===== config.mk =====
export PLATFORM = ihp-sg13g2
export DESIGN_NAME = pwm_multi_driver_flat
export DESIGN_NICKNAME = d
export VERILOG_FILES = /design/src/rtl/pwm_multi_driver_if.sv /design/src/rtl/pwm_multi_driver.sv /design/src/flat_wrapper.sv
export SDC_FILE = /design/constraint.sdc
export NUM_CORES = 1
export LEC_CHECK = 0
export BUFFER_PORTS_ARGS = -buffer_cell sg13g2_buf_2
export CORE_ASPECT_RATIO = 1.1
export CORE_MARGIN = 18
export CORE_UTILIZATION = 25
export CTS_CLUSTER_SIZE = 6
export DETAILED_ROUTE_END_ITERATION = 10
export PLACE_DENSITY = 0.44
export SYNTH_ARGS = -nofsm -noshare
export SYNTH_HDL_FRONTEND = slang
export SYNTH_SLANG_ARGS = --single-unit
export TNS_END_PERCENT = 1

===== constraint.sdc =====
create_clock -name clk -period 3.1 [get_ports clk]
set_input_delay 0 -clock clk [delete_from_list [all_inputs] [get_ports clk]]
set_output_delay 0 -clock clk [all_outputs]
set_load 0.01 [all_outputs]

===== src/rtl/pwm_multi_driver_if.sv =====
// pwm_multi_driver_if: configuration port of the multi-channel PWM driver.
// Carries shadow-register writes, the commit request and the pending flag.
interface pwm_multi_driver_if #(
  parameter int PWM_SIZE = 32,
  parameter int CH_W     = 2
);
  logic                cfg_we;
  logic [1:0]          cfg_sel;
  logic [CH_W-1:0]     cfg_ch;
  logic [PWM_SIZE-1:0] cfg_data;
  logic                cfg_commit;
  logic                commit_pending;

  modport master (
    output cfg_we, cfg_sel, cfg_ch, cfg_data, cfg_commit,
    input  commit_pending
  );

  modport slave (
    input  cfg_we, cfg_sel, cfg_ch, cfg_data, cfg_commit,
    output commit_pending
  );
endinterface


===== src/rtl/pwm_multi_driver.sv =====
// pwm_multi_driver: NUM_CH PWM outputs on one shared period counter.
// Shadowed config commits at period boundaries; PWM_PHASE_EN adds phases.
module pwm_multi_driver #(
  parameter int PWM_SIZE = 32,
  parameter int NUM_CH   = 4
) (
  input  logic              clk,
  input  logic              rst,
  input  logic              enable,
  pwm_multi_driver_if.slave cfg,
  output logic              period_start,
  output logic [NUM_CH-1:0] pwm_out
);

  localparam int CH_W = (NUM_CH > 1) ? $clog2(NUM_CH) : 1;

  typedef logic [PWM_SIZE-1:0] word_t;

  word_t             sh_duty [NUM_CH];
  word_t             act_duty[NUM_CH];
  word_t             sh_period;
  word_t             act_period;
  logic [NUM_CH-1:0] sh_pol;
  logic [NUM_CH-1:0] act_pol;
`ifdef PWM_PHASE_EN
  word_t             sh_phase [NUM_CH];
  word_t             act_phase[NUM_CH];
  logic [PWM_SIZE:0] ph;
`endif

  word_t             cnt;
  logic              pending;
  logic              idle;
  logic              last;
  logic              boundary;
  logic              do_commit;
  logic [NUM_CH-1:0] hit;
  logic [NUM_CH-1:0] raw;
  logic [PWM_SIZE:0] pos;

  assign idle      = !enable || (act_period == '0);
  assign last      = (cnt == act_period - PWM_SIZE'(1));
  assign boundary  = idle || last;
  assign do_commit = boundary && (pending || cfg.cfg_commit);

  assign cfg.commit_pending = pending;

  always_comb begin
    hit = '0;
    for (int i = 0; i < NUM_CH; i++) begin
      hit[i] = cfg.cfg_we && (cfg.cfg_ch == CH_W'(i));
    end
  end

  always_ff @(posedge clk or negedge rst) begin
    if (!rst) begin
      sh_period <= '0;
      sh_pol    <= '0;
      for (int i = 0; i < NUM_CH; i++) begin
        sh_duty[i] <= '0;
`ifdef PWM_PHASE_EN
        sh_phase[i] <= '0;
`endif
      end
    end else begin
      if (cfg.cfg_we && (cfg.cfg_sel == 2'd2)) begin
        sh_period <= cfg.cfg_data;
      end
      for (int i = 0; i < NUM_CH; i++) begin
        if (hit[i]) begin
          unique case (cfg.cfg_sel)
            2'd0: sh_duty[i] <= cfg.cfg_data;
`ifdef PWM_PHASE_EN
            2'd1: sh_phase[i] <= cfg.cfg_data;
`endif
            2'd3: sh_pol[i] <= cfg.cfg_data[0];
            default: ;
          endcase
        end
      end
    end
  end

  // Active set only moves at a boundary, so a period never mixes settings.
  always_ff @(posedge clk or negedge rst) begin
    if (!rst) begin
      act_period <= '0;
      act_pol    <= '0;
      for (int i = 0; i < NUM_CH; i++) begin
        act_duty[i] <= '0;
`ifdef PWM_PHASE_EN
        act_phase[i] <= '0;
`endif
      end
    end else if (do_commit) begin
      act_period <= sh_period;
      act_pol    <= sh_pol;
      for (int i = 0; i < NUM_CH; i++) begin
        act_duty[i] <= sh_duty[i];
`ifdef PWM_PHASE_EN
        act_phase[i] <= sh_phase[i];
`endif
      end
    end
  end

  always_ff @(posedge clk or negedge rst) begin
    if (!rst) begin
      cnt     <= '0;
      pending <= 1'b0;
    end else begin
      cnt <= boundary ? '0 : cnt + PWM_SIZE'(1);
      if (do_commit) begin
        pending <= 1'b0;
      end else if (cfg.cfg_commit) begin
        pending <= 1'b1;
      end
    end
  end

  always_comb begin
    raw = '0;
    pos = '0;
`ifdef PWM_PHASE_EN
    ph  = '0;
`endif
    for (int i = 0; i < NUM_CH; i++) begin
      pos = {1'b0, cnt};
`ifdef PWM_PHASE_EN
      ph = '0;
      if (act_phase[i] < act_period) begin
        ph = {1'b0, act_phase[i]};
      end
      if ({1'b0, cnt} >= ph) begin
        pos = {1'b0, cnt} - ph;
      end else begin
        pos = {1'b0, cnt} + {1'b0, act_period} - ph;
      end
`endif
      raw[i] = (act_period != '0) && (pos < {1'b0, act_duty[i]});
    end
  end

  always_ff @(posedge clk or negedge rst) begin
    if (!rst) begin
      period_start <= 1'b0;
      pwm_out      <= '0;
    end else begin
      period_start <= enable && (act_period != '0) && (cnt == '0);
      pwm_out      <= enable ? (raw ^ act_pol) : act_pol;
    end
  end

endmodule


===== src/flat_wrapper.sv =====
// flat-port wrapper written by rule: the top's interface ports become plain ports
module pwm_multi_driver_flat 
#(
  parameter int PWM_SIZE = 32,
  parameter int NUM_CH   = 4
)
  (clk, rst, enable, period_start, pwm_out, cfg_cfg_we, cfg_cfg_sel, cfg_cfg_ch, cfg_cfg_data, cfg_cfg_commit, cfg_commit_pending);
  pwm_multi_driver_if #(.PWM_SIZE(PWM_SIZE), .CH_W(2)) cfg_i ();
  input  logic clk;
  input  logic rst;
  input  logic enable;
  output logic period_start;
  output logic [NUM_CH-1:0] pwm_out;
  input wire logic [$bits(cfg_i.cfg_we)-1:0] cfg_cfg_we;
  input wire logic [$bits(cfg_i.cfg_sel)-1:0] cfg_cfg_sel;
  input wire logic [$bits(cfg_i.cfg_ch)-1:0] cfg_cfg_ch;
  input wire logic [$bits(cfg_i.cfg_data)-1:0] cfg_cfg_data;
  input wire logic [$bits(cfg_i.cfg_commit)-1:0] cfg_cfg_commit;
  output wire logic [$bits(cfg_i.commit_pending)-1:0] cfg_commit_pending;
  assign cfg_i.cfg_we = cfg_cfg_we;
  assign cfg_i.cfg_sel = cfg_cfg_sel;
  assign cfg_i.cfg_ch = cfg_cfg_ch;
  assign cfg_i.cfg_data = cfg_cfg_data;
  assign cfg_i.cfg_commit = cfg_cfg_commit;
  assign cfg_commit_pending = cfg_i.commit_pending;
  pwm_multi_driver #(.PWM_SIZE(PWM_SIZE), .NUM_CH(NUM_CH)) u_core (.clk(clk), .rst(rst), .enable(enable), .cfg(cfg_i), .period_start(period_start), .pwm_out(pwm_out));
endmodule

==> results of run 1 <==
[kinds of logic after synthesis]
kind of cell / count (synthesis)
xor gates and xnor gates: 97
buffers and inverters: 243
and+or+nand+nor: 498
muxes: 332
AOI/OAI and AO/OA: 166
DFF: 366
[worst reg2reg max path, stage by stage, from the launching register on]
cell	delay [ns]
dfrbpq_1	0.22
nor4_2	0.19
buf_1	0.19
and4_1	0.26
nand4_1	0.19
xnor2_1	0.13
a221oi_1	0.13
nor4_2	0.16
nand4_1	0.18
o21ai_1	0.15
and2_2	0.24
buf_2	0.15
buf_1	0.23
mux2_1	0.21
[routing by layer]
layer	GRT usage, %	part of all wire [%]	up-vias
Metal2	12.7	52	5836
Metal1	-	-	6470
Metal4	0.240	2.0	2
Metal5	0	0.037	-
Metal3	9.19	46	151
[power groups by stage]
stage / logic, uW / clock network, uW / registers, uW
3_5_place_dp: 1700 / 0 / 8600
4_1_cts: 1740 / 5480 / 8570
3_3_place_gp: 1680 / 0 / 8600
2_1_floorplan: 1540 / 0 / 8240
6_report: 1730 / 5420 / 8540
5_1_grt: 1910 / 5670 / 8680
[Yosys cell counts, types with 12 or more instances]
library cell / number
a22oi_1: 14
xnor2_1: 65
nor3_1: 37
nand2_1: 82
nand3_1: 27
buf_1: 134
nand4_1: 36
nor4_1: 36
mux2_1: 332
inv_1: 68
or2_1: 15
nand2b_1: 62
a221oi_1: 31
o21ai_1: 66
xor2_1: 32
nor2b_1: 42
buf_16: 17
dfrbpq_1: 366
nor2_1: 103
a21oi_1: 48
buf_2: 12
and2_1: 16
[what timing repair did]
item                                    in CTS  in global routing
endpoints found under the hold margin      162                  0
hold buffers                                38                  0
endpoints found under the setup margin       0                  0
[state kept, by name, indices dropped and copies added, names as in the netlist]
| signal | flops |
|---|---|
| u_core.cfg.commit_pending | 1 |
| u_core.act_pol | 4 |
| u_core.sh_pol | 4 |
| u_core.pwm_out | 4 |
| u_core.period_start | 1 |
| u_core.cnt | 32 |
| u_core.act_period | 32 |
| u_core.sh_duty | 128 |
| u_core.sh_period | 32 |
| u_core.act_duty | 128 |
[final timing paths]
| path | startpoint | end | slack, ns | cells after the start |
|---|---|---|---|---|
| setup / recovery | u_core.act_period[2] | u_core.act_duty[53] | 0.34 | 13 |
| hold / removal | cfg_cfg_sel[0] | u_core.sh_pol[0] | 0.07 | 4 |
| setup reg to reg | u_core.act_period[2] | u_core.act_duty[53] | 0.34 | 13 |
| hold reg to reg | u_core.act_pol[3] | u_core.pwm_out[3] | 0.28 | 1 |
| max in group asynchronous | rst | u_core.cnt[21] | 2.11 | 5 |
| min in group asynchronous | rst | u_core.cnt[2] | 0.13 | 2 |
[through the flow]
step	cell area [um2]	hold slack [ns]
after global placement	33800	0.201
final	38100	0.0679
after global routing	38100	0.0394
after CTS	38100	0.00716
after detailed placement	33800	0.197
after floorplan	34100	0.0970
[final cells by class]
cell class | count | area [um2] | area share (%)
multi-input combinational | 1093 | 13700 | 36.1
timing repair buffer | 249 | 2360 | 6.19
inverter | 68 | 370 | 0.973
clock buffer | 81 | 3670 | 9.66
sequential | 366 | 17900 | 47.1
==> results.toml, run 1 <==
[outcome]
status = "finished, violations left"
violations = "max-fanout violations"

[clock_tree]
clk_path_buf_depth = 3
cts_root_buf = "buf_16"
clock-sinks = 366
clk_latency_ns = 0.32
cts_buffers = 78
clk_pin_slew_ns = 0.02
post_cts_resized = 0
tritoncts = "done"
postCtsSetupBuffers = 0
htree_levels = 4

[detailed_routing]
final_antenna_net_count = 0
wl_metal3_um = 31700
wirelength_metal2_um = 35400
dr.pass1.iters = 5
wl_um = 68500
metal4_length_um = 1400
drtIter0Drc = 488
vias = 12459
drc_errors = 0
wl_per_cell_um = 36.9
via_per_inst = 6.71

[placed_design]
dp_worst_setup_slack_ns = 0.338
portBuffers = 46
placed_cells = 1738
place_hpwl_um = 52900
gp_congestion = 0.464

[worst_setup_path]
start_kind = "flip-flop"
cp_top_family = "simple AND/OR/NAND/NOR gates"
cp-end-kind = "flip-flop"
cp.arrival_ns = 2.96
cp_cell_sequence = "nor4_2, buf_1, and4_1, nand4_1, xnor2_1, a221oi_1, nor4_2, nand4_1, o21ai_1, and2_2, buf_2, buf_1, mux2_1"
worst_path_max_delay_cell = "and4_1"
cp.buffers_inverters = 3
worstSetupPathType = "reg -> reg"
cpPeakStageDelay_ns = 0.26
worstPathMaxFanout = 8
required_ns = 3.30

[die]
io_pins = 47
die_h_um = 423
rows = 102
core_area_um2 = 136000
tapCellCount = 0
die_w_um = 388
start_util_pct = 25.1
dieArea_um2 = 164000

[timing]
setup_viol = 0
hold_viol = 0
finalMaxSlewViolations = 0
relSlewSlack_pct = 76.9
tightestPinTransition_ns = 0.580
rsz0062_at_grt = "no"
final.min_clock_period_ns = 2.76
drv_fanout = 1
timing.final.ws_setup_ns = 0.340
fin_skew_ns = 0.0129
tns_ns = 0
timing.final.crit_share_pct = 89.0
max_clock_freq_mhz = 362

[finish]
final_cell_mix = "dfrbpq_1, mux2_1, buf_1"
syn2layout_area_growth_pct = 11.6
nNetsFinal = 1897
drive_above_1_share_pct = 8.72
final_cells = 1857
final_common_cell = "dfrbpq_1"
nFillCells = 8836
antenna_cells = 0
fin_util_pct = 28.1

[yosys]
ys_warn_count = 1
syn-num-nets = 1743
netlist_instances = 1702
synth_compound_area_share_pct = 5.06
synth_comb_area_leader = "multiplexers"
synthDistinctLibCells = 33
synth_seq_cells = 366
syn_area_per_cell_um2 = 20.0
synth_xor_area_share_pct = 4.13
synthMuxAreaShare_pct = 17.7
synth_flop_cell = "dfrbpq_1"
synth.cell_area_um2 = 34100
synth_top_cell_by_area = "dfrbpq_1"
synth_seq_area_share_pct = 52.6
synth_area_leaders = "dfrbpq_1, mux2_1, buf_1"
yosysTopAreaCellShare_pct = 52.6
synthSimpleGateAreaFrac_pct = 13.4

[run]
max_cap_viol_count = 0

[power_and_ir_drop]
p_total_uw = 15700
p_int_uw = 12700
switching_share_pct = 18.8
p_comb_share_pct = 11.0
power.clock.fraction_pct = 34.5
peakVddDrop_v = 0.00445
leakage_uw = 6.37
switchingPower_uw = 2960
p_seq_share_pct = 54.5
power_density_nw_per_um2 = 412

[grt]
grt_pass1_wl_um = 103000
grtUsageTotal_pct = 5.45
grt_pass1_vias = 13520
antenna_found_initial = 0
grt_max_degree = 17
grt_overflow = 0

[hold_path]
hold_class = "in -> reg"
(Power assumes the default switching activity.)
==> run 2: changes to the inputs <==
- ABC_AREA: not set -> 1
- CAP_MARGIN: not set -> 20
==> results.toml, run 2 <==
[outcome]
status = "finished, violations left"
violations = "max-fanout violations"

[clock_tree]
htree_levels = 4
cts_root_buf = "buf_16"
cts_buffers = 78
clk_path_buf_depth = 3
tritoncts = "done"
clk_latency_ns = 0.33
clk_pin_slew_ns = 0.02
clock-sinks = 366

[timing]
tns_ns = 0
relSlewSlack_pct = 78.2
rsz0062_at_grt = "yes"
finalMaxSlewViolations = 0
fin_skew_ns = 0.0168
drv_fanout = 1
setup_viol = 0
hold_viol = 0
final.min_clock_period_ns = 2.98
timing.final.crit_share_pct = 96.0
tightestPinTransition_ns = 0.548
max_clock_freq_mhz = 336
hold_ws_ns = 0.0581

[yosys]
synth_comb_area_leader = "simple AND/OR/NAND/NOR gates"
netlist_instances = 2172
synthTopCellsByCount = "nand2_1, dfrbpq_1, o21ai_1"
syn-num-nets = 2213
ys_warn_count = 1
yosysTopAreaCellShare_pct = 54.3
synth_area_leaders = "dfrbpq_1, nand2_1, o21ai_1"
synth_xor_area_share_pct = 1.23
synth_compound_area_share_pct = 9.04
synth_top_cell_by_area = "dfrbpq_1"
synth_seq_area_share_pct = 54.3
synthDistinctLibCells = 31
synth.cell_area_um2 = 33000
synthSimpleGateAreaFrac_pct = 27.6
synthMuxAreaShare_pct = 0
post-synth-top-count-cell = "nand2_1"
synth_flop_cell = "dfrbpq_1"
syn_area_per_cell_um2 = 15.2
synth_seq_cells = 366

[detailed_routing]
via_per_inst = 6.09
drtIter0Drc = 733
wl_per_cell_um = 28.5
dr.pass1.iters = 4
drc_errors = 0
final_antenna_net_count = 0
wl_um = 70100
vias = 14968

[placed_design]
place_hpwl_um = 54300
portBuffers = 46
placed_cells = 2323
gp_congestion = 0.470

[grt]
grt_overflow = 0
grt_pass1_wl_um = 108000
grt_max_degree = 17
grt_pass1_vias = 15885
metal2_usage_pct = 13.8
grt_util_metal4_pct = 0.0531
grtUsageTotal_pct = 5.75
antenna_found_initial = 0
grt_util_metal3_pct = 9.62
gr-max-usage-layer = "Metal2"

[worst_setup_path]
cp.arrival_ns = 3.19
worstPathMaxFanout = 8
start_kind = "flip-flop"
r2r_cells = 23
required_ns = 3.31
worstSetupPathType = "reg -> reg"
cp-end-kind = "flip-flop"

[finish]
nNetsFinal = 2497
drive_above_1_share_pct = 11.8
antenna_cells = 0
top_regs = "u_core.act_duty (128), u_core.sh_duty (128)"
fin_util_pct = 30.0
final_cells = 2457
final_cell_mix = "nand2_1, dfrbpq_1, o21ai_1"
final_common_cell = "nand2_1"
syn2layout_area_growth_pct = 19.1

[die]
start_util_pct = 25.2
rows = 100
die_h_um = 417
core_area_um2 = 131000
io_pins = 47
dieArea_um2 = 159000
tapCellCount = 0
die_w_um = 382

[power_and_ir_drop]
peakVddDrop_v = 0.0131
p_total_uw = 14900
leakage_uw = 5.94
power_density_nw_per_um2 = 378

[hold_path]
hold_depth = 3
hold_class = "in -> reg"

[run]
max_cap_viol_count = 0
==> run 2: cell types whose count changed in the layout (fill, tap and decap cells not counted), sizes merged, moves of 29 or more <==
cell | previous run | this run
nand2b | 62 | 18
xnor2 | 65 | 26
mux2 | 332 | 0
nand2 | 82 | 649
inv | 68 | 185
o21ai | 66 | 213
xor2 | 32 | 2
a22oi | 14 | 55
buf | 292 | 389
nor4 | 44 | 15
nand3 | 27 | 207
==> run 2: power by group <==
| part | switching (uW) | internal [uW] |
|---|---|---|
| registers | 427 | 7530 |
| logic | 793 | 661 |
| clock network | 1650 | 3790 |
==> run 2: final timing paths <==
kind,startpoint,end,slack (ns)
min in group asynchronous,rst,u_core.act_duty[73],0.18
setup / recovery,u_core.act_period[0],u_core.act_period[8],0.12
hold reg to reg,u_core.act_duty[47],u_core.act_duty[47],0.28
max in group asynchronous,rst,u_core.sh_period[11],2.04
hold / removal,enable,u_core.period_start,0.06
setup reg to reg,u_core.act_period[0],u_core.act_period[8],0.12
==> run 2: what timing repair did <==
item / CTS / global route
hold buffers: 41 / 0
endpoints found under the setup margin: 81 / 192
setup buffers: 0 / 12
gates resized for setup: 2 / 189
hold endpoints to repair: 161 / 0
pin swaps: 0 / 17
==> run 2: per-stage QoR <==
step	area, um2	setup WS (ns)
after CTS	38200	0.0277
after global placement	33800	-0.0390
after detailed placement	33800	-0.0675
final	39300	0.124
after global routing	39300	-0.152
after floorplan	33000	0.511
==> run 2: worst max-delay path, stage by stage (launching register included) <==
cell and delay [ns]:
dfrbpq_2 0.18, nor2_2 0.09, nand4_1 0.18, nor3_2 0.15
nand4_1 0.18, nor3_2 0.15, buf_1 0.10, nand4_1 0.14
nor3_2 0.23, nand3_1 0.17, nor2b_2 0.10, nand3_1 0.17
nand2_1 0.08, xnor2_1 0.10, nand3_1 0.11, nor2_2 0.08
nand2_2 0.05, nand2_2 0.07, nand2_2 0.14, buf_8 0.13
buf_16 0.09, buf_2 0.09, nand2_1 0.04, nand2_1 0.05
==> run 2: cells by family after synthesis <==
kind of cell / Yosys count
buf+inv: 330
xor+xnor: 28
simple gates: 1137
compound gates: 311
flops: 366
==> run 2: cell type report <==
class | count | area (um2)
Fill cell | 8769 | 91500
Inverter | 185 | 1020
Multi-Input combinational cell | 1476 | 12800
Clock buffer | 81 | 3670
Timing Repair Buffer | 349 | 3870
Sequential cell | 366 | 17900
==> run 2: routing by layer <==
| metal | wire, um | vias to the layer above |
|---|---|---|
| Metal5 | 0 | - |
| Metal4 | 627 | 0 |
| Metal3 | 31800 | 117 |
| Metal2 | 37600 | 6868 |
| Metal1 | - | 7983 |
